This run uses the IHP SG13G2 PDK with a modified .lib file. The gates' delay, capacitance and power values were changed, so the results differ from those of the original IHP SG13G2. The other PDK files (.lef, .gds, wire RC) are unchanged.

--- config.mk ---
export PLATFORM = ihp-sg13g2
export DESIGN_NAME = sakebi_eth_rx_framer
export DESIGN_NICKNAME = d
export VERILOG_FILES = /design/src/rtl/sakebi_eth_rx_framer.sv
export SDC_FILE = /design/constraint.sdc
export NUM_CORES = 1
export LEC_CHECK = 0
export ABC_AREA = 1
export BUFFER_PORTS_ARGS = -buffer_cell sg13g2_buf_4
export CORE_MARGIN = 20
export CORE_UTILIZATION = 44
export CTS_CLUSTER_SIZE = 6
export DETAILED_ROUTE_END_ITERATION = 16
export GPL_TIMING_DRIVEN = 1
export LIB_FILES = /design/modified/sg13g2_stdcell_typ_1p20V_25C.lib
export PLACE_DENSITY = 0.72
export SETUP_SLACK_MARGIN = 0.1
export SLEW_MARGIN = 20
export SYNTH_ARGS = -nofsm -noshare
export SYNTH_HDL_FRONTEND = slang
export SYNTH_SLANG_ARGS = --single-unit
--- constraint.sdc ---
create_clock -name i_axis_ACLK -period 2 [get_ports i_axis_ACLK]
set_input_delay 0 -clock i_axis_ACLK [delete_from_list [all_inputs] [get_ports i_axis_ACLK]]
set_output_delay 0 -clock i_axis_ACLK [all_outputs]
set_load 0.005 [all_outputs]
--- src/rtl/sakebi_eth_rx_framer.sv ---
// sakebi_eth_rx_framer
//   Turns the RMII receiver's byte stream (bytes after SFD, no TLAST) into
//   AXI-Stream frames. The frame end is found from a run of idle input cycles.
//   The 4-byte FCS is stripped and checked with CRC-32, and a per-frame error
//   flag is reported on TUSER of the last beat.
//
// Ports
//   i_axis_ACLK      clock; all logic is in this domain
//   i_axis_ARESET    asynchronous, active-high reset
//   i_s_axis_*       input byte stream; TREADY is tied high (no back-pressure)
//   o_m_axis_*       output frame stream; TUSER is meaningful only with TLAST
//   i_m_axis_TREADY  downstream ready
//   o_frame_cnt      good frames, saturating
//   o_err_cnt        bad frames (FCS, runt, overrun), saturating
module sakebi_eth_rx_framer #(
  parameter int GAP_CYCLES = 32,  // idle cycles that end a frame, 4..255
  parameter int DATA_WIDTH = 8    // fixed at 8
) (
  input  logic                  i_axis_ACLK,
  input  logic                  i_axis_ARESET,
  input  logic                  i_s_axis_TVALID,
  output logic                  o_s_axis_TREADY,
  input  logic [DATA_WIDTH-1:0] i_s_axis_TDATA,
  output logic                  o_m_axis_TVALID,
  input  logic                  i_m_axis_TREADY,
  output logic [DATA_WIDTH-1:0] o_m_axis_TDATA,
  output logic                  o_m_axis_TLAST,
  output logic                  o_m_axis_TUSER,
  output logic [15:0]           o_frame_cnt,
  output logic [15:0]           o_err_cnt
);

  localparam logic [31:0] CRC_INIT    = 32'hFFFF_FFFF;
  localparam logic [31:0] CRC_RESIDUE = 32'hDEBB_20E3;
  localparam logic [7:0]  GAP_LAST    = 8'(GAP_CYCLES - 1);

  typedef enum logic [1:0] {ST_IDLE, ST_FILL, ST_STREAM, ST_FLUSH} state_t;

  state_t                     state_reg;
  logic [3:0][DATA_WIDTH-1:0] win_reg;   // [0] newest byte, [3] oldest
  logic [3:0][DATA_WIDTH-1:0] win_next;
  logic [DATA_WIDTH-1:0]      pend_reg;  // oldest byte known not to be FCS
  logic [2:0]                 cnt_reg;
  logic [31:0]                crc_reg;
  logic [7:0]                 gap_reg;
  logic                       ovf_reg;

  logic                  beat;
  logic                  gap_end;
  logic                  out_hold;
  logic                  frame_bad;
  logic                  start_frame;
  logic [31:0]           crc_next;
  logic [31:0]           crc_first;
  logic                  emit;
  logic                  emit_last;
  logic                  emit_user;
  logic [DATA_WIDTH-1:0] emit_data;

  // Reflected CRC-32, one byte per call, LSB first.
  function automatic logic [31:0] crc32_byte(input logic [31:0] crc_in,
                                             input logic [DATA_WIDTH-1:0] data);
    logic [31:0] c;
    c = crc_in ^ 32'(data);
    for (int i = 0; i < DATA_WIDTH; i++)
      c = c[0] ? ((c >> 1) ^ 32'hEDB8_8320) : (c >> 1);
    return c;
  endfunction

  assign o_s_axis_TREADY = 1'b1;
  assign beat            = i_s_axis_TVALID;
  assign crc_next        = crc32_byte(crc_reg, i_s_axis_TDATA);
  assign crc_first       = crc32_byte(CRC_INIT, i_s_axis_TDATA);
  assign gap_end         = !beat && (gap_reg == GAP_LAST);
  assign out_hold        = o_m_axis_TVALID && !i_m_axis_TREADY;
  // A dropped FLUSH beat still counts the frame as bad.
  assign frame_bad       = (crc_reg != CRC_RESIDUE) || ovf_reg || out_hold;
  // A beat in the FLUSH cycle opens the next frame straight away.
  assign start_frame     = beat && (state_reg == ST_IDLE || state_reg == ST_FLUSH);

  // Window shift: the new byte enters at [0], everything else moves one older.
  genvar gi;
  generate
    for (gi = 0; gi < 4; gi++) begin : g_win
      if (gi == 0) begin : g_new
        assign win_next[gi] = i_s_axis_TDATA;
      end else begin : g_old
        assign win_next[gi] = win_reg[gi-1];
      end
    end
  endgenerate

  always_comb begin
    emit      = 1'b0;
    emit_data = pend_reg;
    emit_last = 1'b0;
    emit_user = 1'b0;
    if (state_reg == ST_STREAM && beat) begin
      emit = 1'b1;
    end
    if (state_reg == ST_FLUSH) begin
      emit      = 1'b1;
      emit_last = 1'b1;
      emit_user = frame_bad;
    end
  end

  always_ff @(posedge i_axis_ACLK or posedge i_axis_ARESET) begin
    if (i_axis_ARESET) begin
      state_reg       <= ST_IDLE;
      win_reg         <= '0;
      pend_reg        <= '0;
      cnt_reg         <= '0;
      crc_reg         <= '0;
      gap_reg         <= '0;
      ovf_reg         <= 1'b0;
      o_m_axis_TVALID <= 1'b0;
      o_m_axis_TDATA  <= '0;
      o_m_axis_TLAST  <= 1'b0;
      o_m_axis_TUSER  <= 1'b0;
      o_frame_cnt     <= '0;
      o_err_cnt       <= '0;
    end else begin
      case (state_reg)
        ST_IDLE: begin
        end
        ST_FILL: begin
          if (beat) begin
            win_reg <= win_next;
            crc_reg <= crc_next;
            gap_reg <= '0;
            cnt_reg <= cnt_reg + 3'd1;
            if (cnt_reg == 3'd4) begin
              pend_reg  <= win_reg[3];
              state_reg <= ST_STREAM;
            end
          end else if (gap_end) begin
            // Runt: four bytes or fewer, nothing was emitted.
            if (o_err_cnt != 16'hFFFF) o_err_cnt <= o_err_cnt + 16'd1;
            state_reg <= ST_IDLE;
          end else begin
            gap_reg <= gap_reg + 8'd1;
          end
        end
        ST_STREAM: begin
          if (beat) begin
            pend_reg <= win_reg[3];
            win_reg  <= win_next;
            crc_reg  <= crc_next;
            gap_reg  <= '0;
          end else if (gap_end) begin
            state_reg <= ST_FLUSH;
          end else begin
            gap_reg <= gap_reg + 8'd1;
          end
        end
        ST_FLUSH: begin
          if (frame_bad) begin
            if (o_err_cnt != 16'hFFFF) o_err_cnt <= o_err_cnt + 16'd1;
          end else begin
            if (o_frame_cnt != 16'hFFFF) o_frame_cnt <= o_frame_cnt + 16'd1;
          end
          state_reg <= ST_IDLE;
        end
        default: state_reg <= ST_IDLE;
      endcase

      if (start_frame) begin
        win_reg    <= '0;
        win_reg[0] <= i_s_axis_TDATA;
        cnt_reg    <= 3'd1;
        crc_reg    <= crc_first;
        gap_reg    <= '0;
        ovf_reg    <= 1'b0;
        state_reg  <= ST_FILL;
      end

      // Single output register: a held beat wins over a new emit (which is
      // dropped and flagged); an accepted beat is replaced without loss.
      if (emit) begin
        if (out_hold) begin
          if (!emit_last) ovf_reg <= 1'b1;
        end else begin
          o_m_axis_TVALID <= 1'b1;
          o_m_axis_TDATA  <= emit_data;
          o_m_axis_TLAST  <= emit_last;
          o_m_axis_TUSER  <= emit_user;
        end
      end else if (o_m_axis_TVALID && i_m_axis_TREADY) begin
        o_m_axis_TVALID <= 1'b0;
        o_m_axis_TDATA  <= '0;
        o_m_axis_TLAST  <= 1'b0;
        o_m_axis_TUSER  <= 1'b0;
      end
    end
  end

endmodule

--- ihp-sg13g2_excerpts/config.mk ---
# Excerpt of ihp-sg13g2/config.mk
# The design's config.mk overrides what is set with ?=.
export DONT_USE_CELLS += \
sg13g2_lgcp_1 \
sg13g2_sighold \
sg13g2_slgcp_1 \
sg13g2_dfrbp_2
export MIN_ROUTING_LAYER    ?= Metal2
export MAX_ROUTING_LAYER    ?= Metal5
--- ihp-sg13g2_excerpts/tech.lef ---
# Excerpt of ihp-sg13g2/lef/sg13g2_tech.lef
LAYER Metal2
  TYPE ROUTING ;
  DIRECTION VERTICAL ;
  PITCH 0.48 ;
  WIDTH 0.20 ;
END Metal2
LAYER Metal3
  TYPE ROUTING ;
  DIRECTION HORIZONTAL ;
  PITCH 0.42 ;
  WIDTH 0.20 ;
END Metal3
LAYER Metal4
  TYPE ROUTING ;
  DIRECTION VERTICAL ;
  PITCH 0.48 ;
  WIDTH 0.20 ;
END Metal4
LAYER Metal5
  TYPE ROUTING ;
  DIRECTION HORIZONTAL ;
  PITCH 0.42 ;
  WIDTH 0.20 ;
END Metal5
# Excerpt of ihp-sg13g2/lef/sg13g2_stdcell.lef
SITE CoreSite
  CLASS CORE ;
  SIZE 0.48 BY 3.78 ;
END CoreSite
--- ihp-sg13g2_excerpts/setRC.tcl ---
# Excerpt of ihp-sg13g2/setRC.tcl
# kohm/um and pF/um, for estimates until the routed wires are extracted.
set_layer_rc -layer Metal2 -resistance 2.53519E-03 -capacitance 1.69121E-04
set_layer_rc -layer Metal3 -resistance 1.54329E-03 -capacitance 1.82832E-04
set_layer_rc -layer Metal4 -resistance 6.31424E-04 -capacitance 1.66454E-04
set_layer_rc -layer Metal5 -resistance 6.84051E-04 -capacitance 8.57431E-05
set_wire_rc -signal -resistance 2.07259E-03 -capacitance 1.73072E-04
set_wire_rc -clock -resistance 2.48603E-03 -capacitance 1.44812E-04
--- ihp-sg13g2_excerpts/modified/cells.lib ---
/* modified .lib: these are not the original PDK's values */
/* An excerpt, not the whole library; the values are the modified ones that the flow read. It holds,
   for a selection of cell families, the type with the most instances after synthesis (run 1). Some
   cells of the worst setup path after synthesis (run 1) are included. Delay tables are given for
   some arcs of that path, cut to the rows and columns near its slews and loads. The other tables
   are samples, cut to their first index points. Other cells, attributes and tables are omitted. */
/* /design/modified/sg13g2_stdcell_typ_1p20V_25C.lib (modified) */
library (sg13g2_stdcell_typ_1p20V_25C) {
  delay_model : table_lookup;
  capacitive_load_unit (1,pf);
  leakage_power_unit : "1pW";
  time_unit : "1ns";
  voltage_unit : "1V";
  nom_voltage : 1.2;
  power_lut_template (POWER_7x7ds1) {
    variable_1 : input_transition_time;
    variable_2 : total_output_net_capacitance;
  }
  lu_table_template (TIMING_DELAY_7x7ds1) {
    variable_1 : input_net_transition;
    variable_2 : total_output_net_capacitance;
  }
  power_lut_template (passive_POWER_7x1ds1) {
    variable_1 : input_transition_time;
  }
  cell (sg13g2_a21oi_1) {
    area : 9.072;
    cell_leakage_power : 78.9891;
    pin (Y) {
      direction : "output";
      function : "!((A1*A2)+B1)";
      timing () {
        related_pin : "A1";
        timing_sense : negative_unate;
        timing_type : combinational;
        cell_rise (TIMING_DELAY_7x7ds1) {
          index_1 ("0.0186, 0.0966");
          index_2 ("0.001, 0.0234, 0.039");
          values ( \
            "0.0422192, 0.160833, 0.241862", \
            "0.065383, 0.190046, 0.271457" \
          );
        }
      }
    }
    pin (A1) {
      direction : "input";
      capacitance : 0.00340573;
    }
    pin (A2) {
      direction : "input";
      capacitance : 0.00344592;
    }
    pin (B1) {
      direction : "input";
      capacitance : 0.00325247;
    }
  }
  cell (sg13g2_and3_1) {
    area : 12.7008;
    cell_leakage_power : 90.9304;
    pin (X) {
      direction : "output";
      function : "(A*B*C)";
      timing () {
        related_pin : "A";
        timing_sense : positive_unate;
        timing_type : combinational;
        cell_rise (TIMING_DELAY_7x7ds1) {
          index_1 ("0.0186, 0.0966, 0.174");
          index_2 ("0.001, 0.0234, 0.039");
          values ( \
            "0.0952944, 0.175438, 0.222039", \
            "0.129002, 0.209687, 0.256593", \
            "0.15354, 0.235852, 0.282782" \
          );
        }
      }
    }
    pin (A) {
      direction : "input";
      capacitance : 0.00266251;
    }
    pin (B) {
      direction : "input";
      capacitance : 0.00264013;
    }
    pin (C) {
      direction : "input";
      capacitance : 0.0026486;
    }
  }
  cell (sg13g2_buf_1) {
    area : 7.2576;
    cell_leakage_power : 129.071;
    pin (X) {
      direction : "output";
      function : "A";
    }
    pin (A) {
      direction : "input";
      capacitance : 0.00242183;
    }
  }
  cell (sg13g2_buf_4) {
    area : 14.5152;
    pin (X) {
      direction : "output";
      function : "A";
      timing () {
        related_pin : "A";
        timing_sense : positive_unate;
        timing_type : combinational;
        cell_rise (TIMING_DELAY_7x7ds1) {
          index_1 ("0.0186, 0.0966, 0.174");
          index_2 ("0.001, 0.0936");
          values ( \
            "0.0673196, 0.139148", \
            "0.106934, 0.179886", \
            "0.134966, 0.210267" \
          );
        }
        cell_fall (TIMING_DELAY_7x7ds1) {
          index_1 ("0.0186, 0.0966");
          index_2 ("0.001, 0.0936");
          values ( \
            "0.0593224, 0.120314", \
            "0.0948528, 0.156802" \
          );
        }
      }
    }
    pin (A) {
      direction : "input";
      capacitance : 0.0039613;
    }
  }
  cell (sg13g2_dfrbpq_1) {
    area : 48.9888;
    cell_leakage_power : 520.726;
    pin (Q) {
      direction : "output";
      function : "IQ";
      timing () {
        related_pin : "CLK";
        timing_sense : non_unate;
        timing_type : rising_edge;
        cell_rise (TIMING_DELAY_7x7ds1) {
          index_1 ("0.0186, 0.0966, 0.174");
          index_2 ("0.001, 0.0234");
          values ( \
            "0.128176, 0.181676", \
            "0.158984, 0.212956", \
            "0.180033, 0.233905" \
          );
        }
      }
    }
    pin (CLK) {
      direction : "input";
      capacitance : 0.00246502;
      internal_power () {
        rise_power (passive_POWER_7x1ds1) {
          index_1 ("0.0186, 0.0966, 0.174");
          values ( \
            "0.00961072, 0.00927463, 0.0092976" \
          );
        }
      }
    }
    pin (D) {
      direction : "input";
      capacitance : 0.00126346;
    }
    pin (RESET_B) {
      direction : "input";
      capacitance : 0.00452713;
    }
    ff (IQ,IQN) {
      clear : "RESET_B'";
      clocked_on : "CLK";
      next_state : "D";
    }
  }
  cell (sg13g2_inv_1) {
    area : 5.4432;
    cell_leakage_power : 37.1719;
    pin (Y) {
      direction : "output";
      function : "!(A)";
      timing () {
        related_pin : "A";
        timing_sense : negative_unate;
        timing_type : combinational;
        cell_rise (TIMING_DELAY_7x7ds1) {
          index_1 ("0.0186, 0.0966, 0.174");
          index_2 ("0.001, 0.0234, 0.039");
          values ( \
            "0.013984, 0.0577299, 0.0871332", \
            "0.0270867, 0.0866177, 0.117193", \
            "0.0336323, 0.1095, 0.143641" \
          );
        }
      }
    }
    pin (A) {
      direction : "input";
      capacitance : 0.00335492;
    }
  }
  cell (sg13g2_mux2_1) {
    area : 18.144;
    cell_leakage_power : 209.388;
    pin (X) {
      direction : "output";
      function : "(!S*A0)+(S*A1)";
      timing () {
        related_pin : "A0";
        timing_sense : positive_unate;
        timing_type : combinational;
        cell_rise (TIMING_DELAY_7x7ds1) {
          index_1 ("0.0186, 0.0966");
          index_2 ("0.001, 0.0234, 0.039");
          values ( \
            "0.0505456, 0.0957274, 0.124127", \
            "0.0732667, 0.118661, 0.147123" \
          );
        }
      }
    }
    pin (A0) {
      direction : "input";
      capacitance : 0.00261372;
    }
    pin (A1) {
      direction : "input";
      capacitance : 0.00271153;
    }
    pin (S) {
      direction : "input";
      capacitance : 0.00474729;
    }
  }
  cell (sg13g2_nand2_1) {
    area : 7.2576;
    cell_leakage_power : 62.5591;
    pin (Y) {
      direction : "output";
      function : "!(A*B)";
      timing () {
        related_pin : "A";
        timing_sense : negative_unate;
        timing_type : combinational;
        cell_fall (TIMING_DELAY_7x7ds1) {
          index_1 ("0.0186, 0.0966");
          index_2 ("0.001, 0.0234");
          values ( \
            "0.0274359, 0.112969", \
            "0.0481674, 0.150695" \
          );
        }
      }
      internal_power () {
        related_pin : "B";
        rise_power (POWER_7x7ds1) {
          index_1 ("0.0186, 0.0966, 0.174");
          index_2 ("0.001, 0.0234");
          values ( \
            "0.00140025, 0.00150616", \
            "0.00129074, 0.00140844", \
            "0.00137425, 0.00136417" \
          );
        }
      }
    }
    pin (A) {
      direction : "input";
      capacitance : 0.00308795;
    }
    pin (B) {
      direction : "input";
      capacitance : 0.00318659;
    }
  }
  cell (sg13g2_nand2_2) {
    area : 10.8864;
    pin (Y) {
      direction : "output";
      function : "!(A*B)";
      timing () {
        related_pin : "A";
        timing_sense : negative_unate;
        timing_type : combinational;
        cell_fall (TIMING_DELAY_7x7ds1) {
          index_1 ("0.0186, 0.0966, 0.174");
          index_2 ("0.001, 0.0468");
          values ( \
            "0.0252607, 0.116923", \
            "0.0442844, 0.154595", \
            "0.0550181, 0.187317" \
          );
        }
      }
    }
    pin (A) {
      direction : "input";
      capacitance : 0.00598303;
    }
    pin (B) {
      direction : "input";
      capacitance : 0.00611305;
    }
  }
  cell (sg13g2_nand4_1) {
    area : 10.8864;
    pin (Y) {
      direction : "output";
      function : "!(A*B*C*D)";
      timing () {
        related_pin : "A";
        timing_sense : negative_unate;
        timing_type : combinational;
        cell_fall (TIMING_DELAY_7x7ds1) {
          index_1 ("0.0186, 0.0966");
          index_2 ("0.001, 0.0234, 0.039");
          values ( \
            "0.0519994, 0.214951, 0.326431", \
            "0.0757883, 0.245246, 0.357143" \
          );
        }
      }
    }
    pin (A) {
      direction : "input";
      capacitance : 0.003072;
    }
    pin (B) {
      direction : "input";
      capacitance : 0.00322106;
    }
    pin (C) {
      direction : "input";
      capacitance : 0.0032411;
    }
    pin (D) {
      direction : "input";
      capacitance : 0.00320929;
    }
  }
  cell (sg13g2_nor2_1) {
    area : 7.2576;
    cell_leakage_power : 48.0956;
    pin (Y) {
      direction : "output";
      function : "!(A+B)";
    }
    pin (A) {
      direction : "input";
      capacitance : 0.00279743;
    }
    pin (B) {
      direction : "input";
      capacitance : 0.00268554;
    }
  }
  cell (sg13g2_nor2b_1) {
    area : 9.072;
    pin (Y) {
      direction : "output";
      function : "!(A+!B_N)";
      timing () {
        related_pin : "A";
        timing_sense : negative_unate;
        timing_type : combinational;
        cell_rise (TIMING_DELAY_7x7ds1) {
          index_1 ("0.0186, 0.0966");
          index_2 ("0.001, 0.0234");
          values ( \
            "0.035322, 0.168088", \
            "0.0582541, 0.20336" \
          );
        }
      }
    }
    pin (A) {
      direction : "input";
      capacitance : 0.0026896;
    }
    pin (B_N) {
      direction : "input";
      capacitance : 0.00208466;
    }
  }
  cell (sg13g2_o21ai_1) {
    area : 9.072;
    cell_leakage_power : 125.374;
    pin (Y) {
      direction : "output";
      function : "!((A1+A2)*B1)";
      timing () {
        related_pin : "A1";
        timing_sense : negative_unate;
        timing_type : combinational;
        cell_rise (TIMING_DELAY_7x7ds1) {
          index_1 ("0.0186, 0.0966, 0.174");
          index_2 ("0.001, 0.0234");
          values ( \
            "0.0581521, 0.194555", \
            "0.082953, 0.222748", \
            "0.0990791, 0.246876" \
          );
        }
      }
    }
    pin (A1) {
      direction : "input";
      capacitance : 0.00350641;
    }
    pin (A2) {
      direction : "input";
      capacitance : 0.00347422;
    }
    pin (B1) {
      direction : "input";
      capacitance : 0.00333802;
    }
  }
  cell (sg13g2_or2_1) {
    area : 9.072;
    cell_leakage_power : 101.108;
    pin (X) {
      direction : "output";
      function : "(A+B)";
      timing () {
        related_pin : "A";
        timing_sense : positive_unate;
        timing_type : combinational;
        cell_rise (TIMING_DELAY_7x7ds1) {
          index_1 ("0.0186, 0.0966");
          index_2 ("0.001, 0.0234, 0.039");
          values ( \
            "0.0400204, 0.0868621, 0.1177", \
            "0.0664066, 0.11362, 0.144495" \
          );
        }
      }
    }
    pin (A) {
      direction : "input";
      capacitance : 0.00239469;
    }
    pin (B) {
      direction : "input";
      capacitance : 0.00222821;
    }
  }
  cell (sg13g2_tiehi) {
    area : 7.2576;
    cell_leakage_power : 47.6142;
    pin (L_HI) {
      direction : "output";
      function : "1";
    }
  }
  cell (sg13g2_xnor2_1) {
    area : 14.5152;
    cell_leakage_power : 109.07;
    pin (Y) {
      direction : "output";
      function : "!(A^B)";
      timing () {
        related_pin : "A";
        timing_sense : non_unate;
        timing_type : combinational;
        cell_rise (TIMING_DELAY_7x7ds1) {
          index_1 ("0.0186, 0.0966, 0.174");
          index_2 ("0.001, 0.0234");
          values ( \
            "0.056028, 0.192007", \
            "0.0843959, 0.22514", \
            "0.102019, 0.253758" \
          );
        }
      }
      internal_power () {
        related_pin : "B";
        rise_power (POWER_7x7ds1) {
          index_1 ("0.0186, 0.0966");
          index_2 ("0.001, 0.0234, 0.039");
          values ( \
            "0.00564781, 0.00562434, 0.0054962", \
            "0.0054084, 0.00552034, 0.00549314" \
          );
        }
      }
    }
    pin (A) {
      direction : "input";
      capacitance : 0.0053407;
    }
    pin (B) {
      direction : "input";
      capacitance : 0.00483389;
    }
  }
}
(results with the modified .lib)
* Word-level counts from Yosys, hierarchy flattened *
Cells that the tools add are included.

operators by class
  add/subtract/negate cells = 4
  multipliers = 0
  div/mod/pow operators = 0
  $lt $le $gt $ge = 0
  equal/unequal tests = 20
  shifts and indexed selects = 0
  muxes and demuxes = 63
  bitwise gates (word level) = 19
  reduce and logical (&&, ||, !) cells = 27

operator list
  cell                                            number
  2-to-1 mux 32 bit                               22
  NOT 13 -> 14 bit                                16
  2-to-1 mux 8 bit                                10
  2-to-1 mux 16 bit                               4
  adder 16 x 1 -> 16 bit (second input constant)  2
  != test 16 bit (second input constant)          2
  != test 32 bit (second input constant)          1
  NOT 8 -> 32 bit                                 1
  one-hot mux 16 bit (2 select lines)             1
  bitwise XOR 32 x 8 -> 32 bit                    1
  one-hot mux 8 bit (2 select lines)              1
  2-to-1 mux 1 bit                                15
  != test 2 bit (second input constant)           7
  2-to-1 mux 2 bit                                6
  nonzero test 2 bit                              6
  2-to-1 mux 3 bit                                3
  adder 8 x 1 -> 8 bit (second input constant)    1
  == test 8 x 5 -> 1 bit (second input constant)  1
  != test 4 bit (second input constant)           2
  AND reduction 2 bit                             4
  AND reduction 4 bit                             2
  != test 3 bit (second input constant)           2
  one-hot mux 2 bit (3 select lines)              1
  logical AND 1 bit                               5
  13 further kinds                                17

word-level totals
  register bits = 129
  latch bits = 0
  bits in writable memories = 0
  bits in read-only memories = 0
  output and inout port bits = 44
  word-level logic and storage cells = 149
  memories = 0

* Logic depth before layout (Yosys ltp) *
Gate-level depths: netlist (run 1).

  depth after elaboration = 20
  depth in mapped cells = 16
  depth with buffers taken out = 15

* Least setup slack after synthesis (run 1) *
OpenSTA, ideal clock, no wires.

  path type = flip-flop to flip-flop
  from = register o_err_cnt[1]
  to = register o_err_cnt[10]
  setup time = 0.096 ns
  arrival = 1.438 ns
  setup slack = 0.466 ns
  cell stages (with the launch flop) = 17
  buffers on the path = 2
  period minus slack after synthesis = 1.534 ns
  path through = dfrbpq_1 nand2_1 nor2b_2 nand2_2 nor2b_2 nand3_1 nor2b_1 nand2_2 nor2b_1 nand2_2 nor2b_2 nand4_1 buf_4 nand2_2 buf_4 nand2_1 nand2_1

on the way
  cells in the longest elaborated chain, start to end = 5
  elaborated cells between the ends (all ways) = 7
  classes of those cells = 1 x add/sub; 1 x eq/ne; 5 x mux

ends and longest elaborated chain
  element                                                          RTL line  RTL
  start, declared                                                  30        output logic [15:0] o_err_cnt
  start signal, assigned                                           139       if (o_err_cnt != 16'hFFFF) o_err_cnt <= o_err_cnt + 16'd1;
  start signal, assigned                                           159       if (o_err_cnt != 16'hFFFF) o_err_cnt <= o_err_cnt + 16'd1;
  adder 16 x 1 -> 16 bit / != test 16 bit (equally long branches)  139, 159
  2-to-1 mux 16 bit *                                              139, 159
  2-to-1 mux 16 bit                                                137       end else if (gap_end) begin
  2-to-1 mux 16 bit                                                128       if (beat) begin
  one-hot mux 16 bit (2 select lines) *                            124       case (state_reg)

Every way passes the cells marked *; elsewhere a longest branch is shown, timed or not. The select of a mux whose other input is x is not followed.
A chain may end at the register's enable or synchronous reset.

* Worst setup path after layout (run 1) *
  from = register o_frame_cnt[0]
  to = register o_frame_cnt[12]

on the way
  cells in the longest elaborated chain, start to end = 2
  elaborated cells between the ends (all ways) = 3
  classes of those cells = 1 x add/sub; 1 x eq/ne; 1 x reduce/logical

ends and longest elaborated chain
  element                                                                         RTL line  RTL
  start, declared                                                                 29        output logic [15:0] o_frame_cnt,
  start signal, assigned                                                          161       if (o_frame_cnt != 16'hFFFF) o_frame_cnt <= o_frame_cnt + 16'd1;
  parallel branches: the longest is 2 deep, another holds adder 16 x 1 -> 16 bit  --

Several ways; the timed one is not identified.

* Cells and area after synthesis (run 1), for the excerpt's cell types *
cells by type
  cell              number  total area (um^2)
  nand2_1           143     1037.8
  dfrbpq_1          129     6319.6
  inv_1             103     560.6
  o21ai_1           84      762.0
  xnor2_1           78      1132.2
  a21oi_1           42      381.0
  buf_1             24      174.2
  nor2_1            23      166.9
  nand2_2           19      206.8
  nand4_1           13      141.5
  nor2b_1           8       72.6
  buf_4             7       101.6
  and3_1            2       25.4
  or2_1             2       18.1
  mux2_1            1       18.1
  tiehi             1       7.3
  other types (17)  172     1906.1
  total             851     13032.0

* Worst setup path after synthesis (run 1), arc by arc *
OpenSTA, ideal clock, no wires.

launch
  path type = flip-flop to flip-flop
  launch clock arrival = 0.0000 ns

arcs
  cell      pins      edge in and out  slew at the input (ns)  fanout  output load (pF)  cell delay (ns)
  dfrbpq_1  CLK to Q  rise to rise     0.0000                  4       0.0196            0.1652
  nand2_1   B to Y    rise to fall     0.0727                  2       0.0099            0.0842
  nor2b_2   A to Y    fall to rise     0.0683                  2       0.0110            0.0758
  nand2_2   A to Y    rise to fall     0.0711                  2       0.0099            0.0583
  nor2b_2   A to Y    fall to rise     0.0459                  3       0.0112            0.0694
  nand3_1   A to Y    rise to fall     0.0680                  2       0.0074            0.0922
  nor2b_1   A to Y    fall to rise     0.0835                  2       0.0110            0.1185
  nand2_2   A to Y    rise to fall     0.1168                  2       0.0074            0.0634
  nor2b_1   A to Y    fall to rise     0.0467                  2       0.0110            0.1051
  nand2_2   A to Y    rise to fall     0.1120                  2       0.0099            0.0687
  nor2b_2   A to Y    fall to rise     0.0520                  5       0.0174            0.0906
  nand4_1   A to Y    rise to fall     0.0932                  1       0.0038            0.0959
  buf_4     A to X    fall to fall     0.0818                  6       0.0272            0.1056
  nand2_2   A to Y    fall to rise     0.0354                  5       0.0167            0.0445
  buf_4     A to X    rise to rise     0.0456                  10      0.0579            0.1254
  nand2_1   A to Y    rise to fall     0.0700                  1       0.0030            0.0499
  nand2_1   A to Y    fall to rise     0.0360                  1       0.0012            0.0257

end of the path
  arrival = 1.4382 ns
  data required time = 1.9045 ns
  setup slack = 0.4663 ns

(results with the modified .lib)
==> flow_summary.ini, run 1 <==
[outcome]
status = finished with violations
violations = max-fanout violations

[routing]
via_count = 6117
wl_metal2_um = 13200
wl_um = 25300
viasPerCell = 6.12
first_pass_iters = 5
highest_layer = Metal5
drcViolationCount = 0
wl_metal3_um = 11300
wl_metal4_um = 767
avgRoutedWirePerCell_um = 25.3
drtAntennaViolNets = 0
drt_iter0_drc = 303

[critical_path]
cp-end-kind = flop
start_kind = flop
crit_fanout = 8
r2r-end = o_frame_cnt[12]
worstRegToRegCells = 12
required_ns = 2.26
setup.worst_path.class = reg -> reg
arrival_ns = 1.99
reg2reg_slack_ns = 0.27
r2r-start = o_frame_cnt[0]

[clock_network]
clkSinkCount = 129
clk_pin_slew_worst_paths_ns = 0.02
tritoncts = built
clk_latency_ns = 0.36
clk_path_buf_depth = 3
cts-root-buf = buf_8
htree_levels = 5
cts_buffers = 49

[min_path]
holdPathEnd = win_next[13]
hold_start = i_s_axis_TDATA[5]
hold_depth = 4
hold_path_class = in -> reg

[power_and_ir_drop]
cellLeakagePower_nw = 786
power_frac_seq_pct = 41.7
switching_share_pct = 32.4
power_frac_comb_pct = 29.7
peakVddDrop_uv = 13600
p_int_mw = 7.02
switchingPower_mw = 3.36
cellPowerDensity_mw_per_mm2 = 665
clkPwrFrac_pct = 28.7

[run]
maxCapViolations = 0

[die]
rows = 44
start_util_pct = 45.6
die_w_um = 212
tap_cells = 0
die_y_um = 212
die-area_sq_mm = 0.0450
io_pins = 56
core_area_sq_mm = 0.0286

[global_routing]
grtUsageTotal_pct = 7.63
first_global_vias = 6110
gr-total-overflow = 0
grt_max_degree = 17
grt_pass1_wl_um = 40100
antenna_found_initial = 0

[synth]
syn_inst = 851
netlist_top_cells_area = dfrbpq_1 (48%), xnor2_1 (8.7%), nand2_1 (8.0%)
synthDistinctLibCells = 33
seq_area_frac_synth_pct = 48.5
yosys_warnings = 1
netlist_area_sq_mm = 0.0130
yosysTopAreaCell = dfrbpq_1
syn_area_per_cell_sq_um = 15.3
synth_top_cell_area_share_pct = 48.5
ys_seq_elements = 129
synth_fp_nets = 863

[layout]
drive_gt1_share_pct = 13.6
antennaDiodeCount = 0
final_cells = 1000
largest_reg_flops = 32
final_cell_mix = nand2_1 (143), dfrbpq_1 (129), inv_1 (103)
layout_commonest_cell = nand2_1
final_nets = 1013
area_growth_pct = 19.9

[placed_design]
hpwl_um = 18900
place_inst = 936
port_buffers = 54
gp_congestion = 0.482

[sta]
drv_fanout = 1
maxSlewHeadroom_pct = 82.7
tightest_slew_ns = 0.435
slew_viol_final = 0
fin_crit_sh_pct = 86.7
hold_viol_final = 0
rsz0062_at_grt = no
skew_ns = 0.00641
period_minus_slack_ns = 1.73
setup_violations = 0
clock.fmax_ghz = 0.577
tns_ns = 0
[worst max-delay path by stage]
stage	from	end	slack, ns	cells after the start
floorplan	o_err_cnt[1]	o_err_cnt[10]	0.47	16
global placement	o_err_cnt[0]	o_err_cnt[1]	0.29	15
detailed placement	o_err_cnt[1]	o_err_cnt[4]	0.21	15
CTS	o_err_cnt[1]	o_err_cnt[4]	0.20	15
global route	o_err_cnt[1]	o_err_cnt[4]	0.1	15
finish	o_frame_cnt[0]	o_frame_cnt[12]	0.27	12
[area by class of cell]
type	count	area, sq um
fill	1538	13000
sequential	129	6320
multi-input combinational	579	5730
clock buffer	50	1510
timing repair buffer	136	1480
inverter	105	575
tie	1	7.26
[power groups by stage]
stage | clock network [mW] | registers (mW) | logic [mW]
4_1_cts | 3.00 | 4.32 | 3.01
5_1_grt | 3.13 | 4.38 | 3.40
6_report | 2.98 | 4.33 | 3.08
2_1_floorplan | 0 | 4.21 | 2.19
3_5_place_dp | 0 | 4.34 | 2.97
3_3_place_gp | 0 | 4.33 | 2.92
[cells by family after synthesis]
group | Yosys count | synth area share (%)
muxes | 1 | 0.139
buffers and inverters | 142 | 7.56
and+or+nand+nor | 317 | 20.7
DFF | 129 | 48.5
other | 1 | 0.0557
AOI/OAI and AO/OA | 159 | 11.7
xor gates and xnor gates | 102 | 11.4
[critical path: stages (launching register included)]
cell and delay [ns]:
dfrbpq_1 0.20, nand2_2 0.08, nor3_2 0.13, nand4_1 0.16
nor2b_2 0.11, nand4_1 0.18, nor3_2 0.16, nand4_1 0.23
buf_1 0.13, buf_1 0.14, nand2_1 0.05, nand2_1 0.04
nand2_1 0.03
[stage by stage]
stage	power (mW)	setup slack, ns	utilization, %	hold WS [ns]	area, sq um
5_1_grt	10.9	0.0993	54.7	0.0580	15600
6_report	10.4	0.267	54.7	0.0600	15600
4_1_cts	10.3	0.197	54.5	0.0363	15600
3_5_place_dp	7.31	0.211	48.7	0.160	13900
3_3_place_gp	7.25	0.292	48.7	0.160	13900
2_1_floorplan	6.40	0.466	-	0.0970	13000
[Yosys cell counts (all sizes together)]
library cell	number
a221oi	2
xnor2	78
nor2b	11
nand3b	2
nor2	23
inv	105
nand4	13
a21oi	42
o21ai	84
mux2	1
and3	2
buf	37
or2	2
xor2	24
nand3	52
and2	2
nand2b	15
tiehi	1
dfrbpq	129
nor3	23
a21o	10
a22oi	21
nor4	9
or4	1
nand2	162
[repair_timing]
item,CTS,global route
gates resized for setup,0,5
setup endpoints to repair,0,19
hold endpoints to repair,30,0
setup buffers,0,4
hold buffers,10,0
[per-layer routing]
metal / track usage, % / vias to the layer above
Metal4: 0 / 4
Metal5: 0 / -
Metal1: - / 3200
Metal2: 18.8 / 2767
Metal3: 12.4 / 146
Note: power is estimated with default switching activity, not from simulation.
==> run 2, diff against run 1 <==
--- a/config.mk
+++ b/config.mk
@@ -14,6 +14,7 @@
 export GPL_TIMING_DRIVEN = 1
 export LIB_FILES = /design/modified/sg13g2_stdcell_typ_1p20V_25C.lib
 export PLACE_DENSITY = 0.72
+export REMOVE_ABC_BUFFERS = 1
 export SETUP_SLACK_MARGIN = 0.1
 export SLEW_MARGIN = 20
 export SYNTH_ARGS = -nofsm -noshare
==> constraint.sdc (replaced) <==
create_clock -name i_axis_ACLK -period 2 [get_ports i_axis_ACLK]
set_input_delay 0.4 -clock i_axis_ACLK [delete_from_list [all_inputs] [get_ports i_axis_ACLK]]
set_output_delay 0.4 -clock i_axis_ACLK [all_outputs]
set_load 0.005 [all_outputs]
(results with the modified .lib)
==> run 2 against run 1 <==
  * The run still ends with max-fanout violations unresolved
  * Via count is 1.0% higher
  * Total power is 0.28% higher
  * Register-to-register slack got worse by 0.02 ns
  * Worst setup slack got worse by 0.021 ns
  * Hold slack better by 0.16 ns
  * Combinational power hardly changed
  * Critical path depth down 1
  * Final cell count is 0.10% lower
  * Utilization down 0.34 points
  * Critical path type unchanged
  * Largest cell class unchanged
  * Highest routed layer unchanged
==> flow_summary.ini, run 2 (same netlist as run 1, synthesis figures left out) <==
[outcome]
status = finished with violations
violations = max-fanout violations

[layout]
area_growth_pct = 19.1
final_cell_mix = nand2_1 (143), dfrbpq_1 (129), inv_1 (103)
final_nets = 1012
drive_gt1_share_pct = 13.6
layout_commonest_cell = nand2_1
final_cells = 999
largest_reg_flops = 32
antennaDiodeCount = 0

[global_routing]
metal4_usage_pct = 0
gr-usage-metal3_pct = 12.8
gr-total-overflow = 0
top_usage_layer = Metal2
antenna_found_initial = 0
first_global_vias = 6141
grt_max_degree = 17
grtUsagemetal2_pct = 18.0
grt_pass1_wl_um = 39800
grtUsageTotal_pct = 7.57

[clock_network]
clk_path_buf_depth = 3
cts_buffers = 49
clk_pin_slew_worst_paths_ns = 0.02
htree_levels = 5
clkSinkCount = 129
tritoncts = built
clk_latency_ns = 0.36
cts-root-buf = buf_8

[die]
rows = 44
die_w_um = 212
die-area_sq_mm = 0.0450
die_y_um = 212
core_area_sq_mm = 0.0286
tap_cells = 0
io_pins = 56
start_util_pct = 45.6

[sta]
tns_ns = 0
setup_violations = 0
skew_ns = 0.0251
maxSlewHeadroom_pct = 88.0
tightest_slew_ns = 0.302
drv_fanout = 1
hold_viol_final = 0
rsz0062_at_grt = no
fin_crit_sh_pct = 87.7
slew_viol_final = 0
period_minus_slack_ns = 1.75
clock.fmax_ghz = 0.570

[routing]
wl_um = 25300
drtAntennaViolNets = 0
first_pass_iters = 4
drcViolationCount = 0
avgRoutedWirePerCell_um = 25.3
viasPerCell = 6.19
via_count = 6180
drt_iter0_drc = 333

[critical_path]
setup.worst_path.class = reg -> reg
arrival_ns = 2.02
required_ns = 2.26
r2r-start = o_frame_cnt[0]
r2r-end = o_frame_cnt[13]
critPathLaunch = o_frame_cnt[0]
endpoint = o_frame_cnt[13]
cp-end-kind = flop
worstRegToRegCells = 11
start_kind = flop
reg2reg_slack_ns = 0.25
crit_fanout = 7

[power_and_ir_drop]
switchingPower_mw = 3.38
cellLeakagePower_nw = 788
power_frac_comb_pct = 29.7
switching_share_pct = 32.5
peakVddDrop_uv = 10300
power_frac_seq_pct = 41.6
cellPowerDensity_mw_per_mm2 = 671
p_int_mw = 7.03
clkPwrFrac_pct = 28.7

[placed_design]
port_buffers = 54
gp_congestion = 0.506
place_inst = 945
hpwl_um = 19100

[run]
maxCapViolations = 0

[min_path]
hold_path_class = in -> reg
==> run 2: changes by cell type in the layout (fill, tap and decap cells not counted) <==
| cell | previous run | this run |
|---|---|---|
| dlygate4sd3_1 | 10 | 0 |
| buf_1 | 68 | 77 |
==> run 2: power by group through the flow <==
stage / sequential [mW] / clock, mW / combinational [mW]
3_5_place_dp: 4.34 / 0 / 3.02
6_report: 4.33 / 2.99 / 3.09
2_1_floorplan: 4.21 / 0 / 2.11
5_1_grt: 4.39 / 3.15 / 3.45
4_1_cts: 4.33 / 3.01 / 3.04
3_3_place_gp: 4.33 / 0 / 2.96
==> run 2: area by class of cell <==
type / instances / area (sq um)
Multi-Input combinational cell: 579 / 5730
Fill cell: 1549 / 13100
Clock buffer: 50 / 1510
Sequential cell: 129 / 6320
Inverter: 105 / 575
Timing Repair Buffer: 135 / 1390
Tie cell: 1 / 7.26
==> run 2: per-layer routing <==
| layer | wire (um) | share of wire [%] | up-vias |
|---|---|---|---|
| Metal3 | 11800 | 47 | 152 |
| Metal4 | 892 | 3.5 | 2 |
| Metal2 | 12500 | 50 | 2845 |
| Metal5 | 12 | 0.048 | - |
| Metal1 | - | - | 3181 |
==> run 2: worst min-delay path by stage <==
stage | cells after the start | end | from | slack (ns)
after floorplan | 2 | win_next[11] | win_next[11] | 0.22
after global placement | 2 | win_next[24] | win_next[24] | 0.22
after detailed placement | 2 | win_next[25] | win_next[25] | 0.23
after CTS | 3 | win_next[9] | i_s_axis_TDATA[1] | 0.21
after global routing | 3 | win_next[9] | i_s_axis_TDATA[1] | 0.17
final | 3 | win_next[9] | i_s_axis_TDATA[1] | 0.22
==> run 2: repair_timing <==
item                                    CTS  global route
setup buffers                             0             4
hold buffers                              0             0
endpoints found under the setup margin    0            26
resized for setup                         0             3
==> run 2: per-stage QoR <==
| stage | worst slack (ns) | hold WS (ns) | utilization (%) | instance area, sq um | power [mW] |
|---|---|---|---|---|---|
| finish | 0.246 | 0.223 | 54.3 | 15500 | 10.4 |
| global route | 0.0909 | 0.169 | 54.3 | 15500 | 11.0 |
| CTS | 0.120 | 0.213 | 54.2 | 15500 | 10.4 |
| detailed placement | 0.148 | 0.226 | 48.9 | 14000 | 7.35 |
| global placement | 0.193 | 0.223 | 48.9 | 14000 | 7.29 |
| floorplan | -0.127 | 0.216 | - | 12600 | 6.33 |
==> run 2: critical path: stages, from the launching register on <==
cell	delay (ns)
dfrbpq_1	0.20
nand2_2	0.09
nor3_2	0.12
nand4_1	0.16
nor2b_1	0.16
nand4_1	0.21
nor3_2	0.18
nand4_1	0.18
buf_4	0.13
buf_1	0.13
nand3_1	0.06
nand2_1	0.05
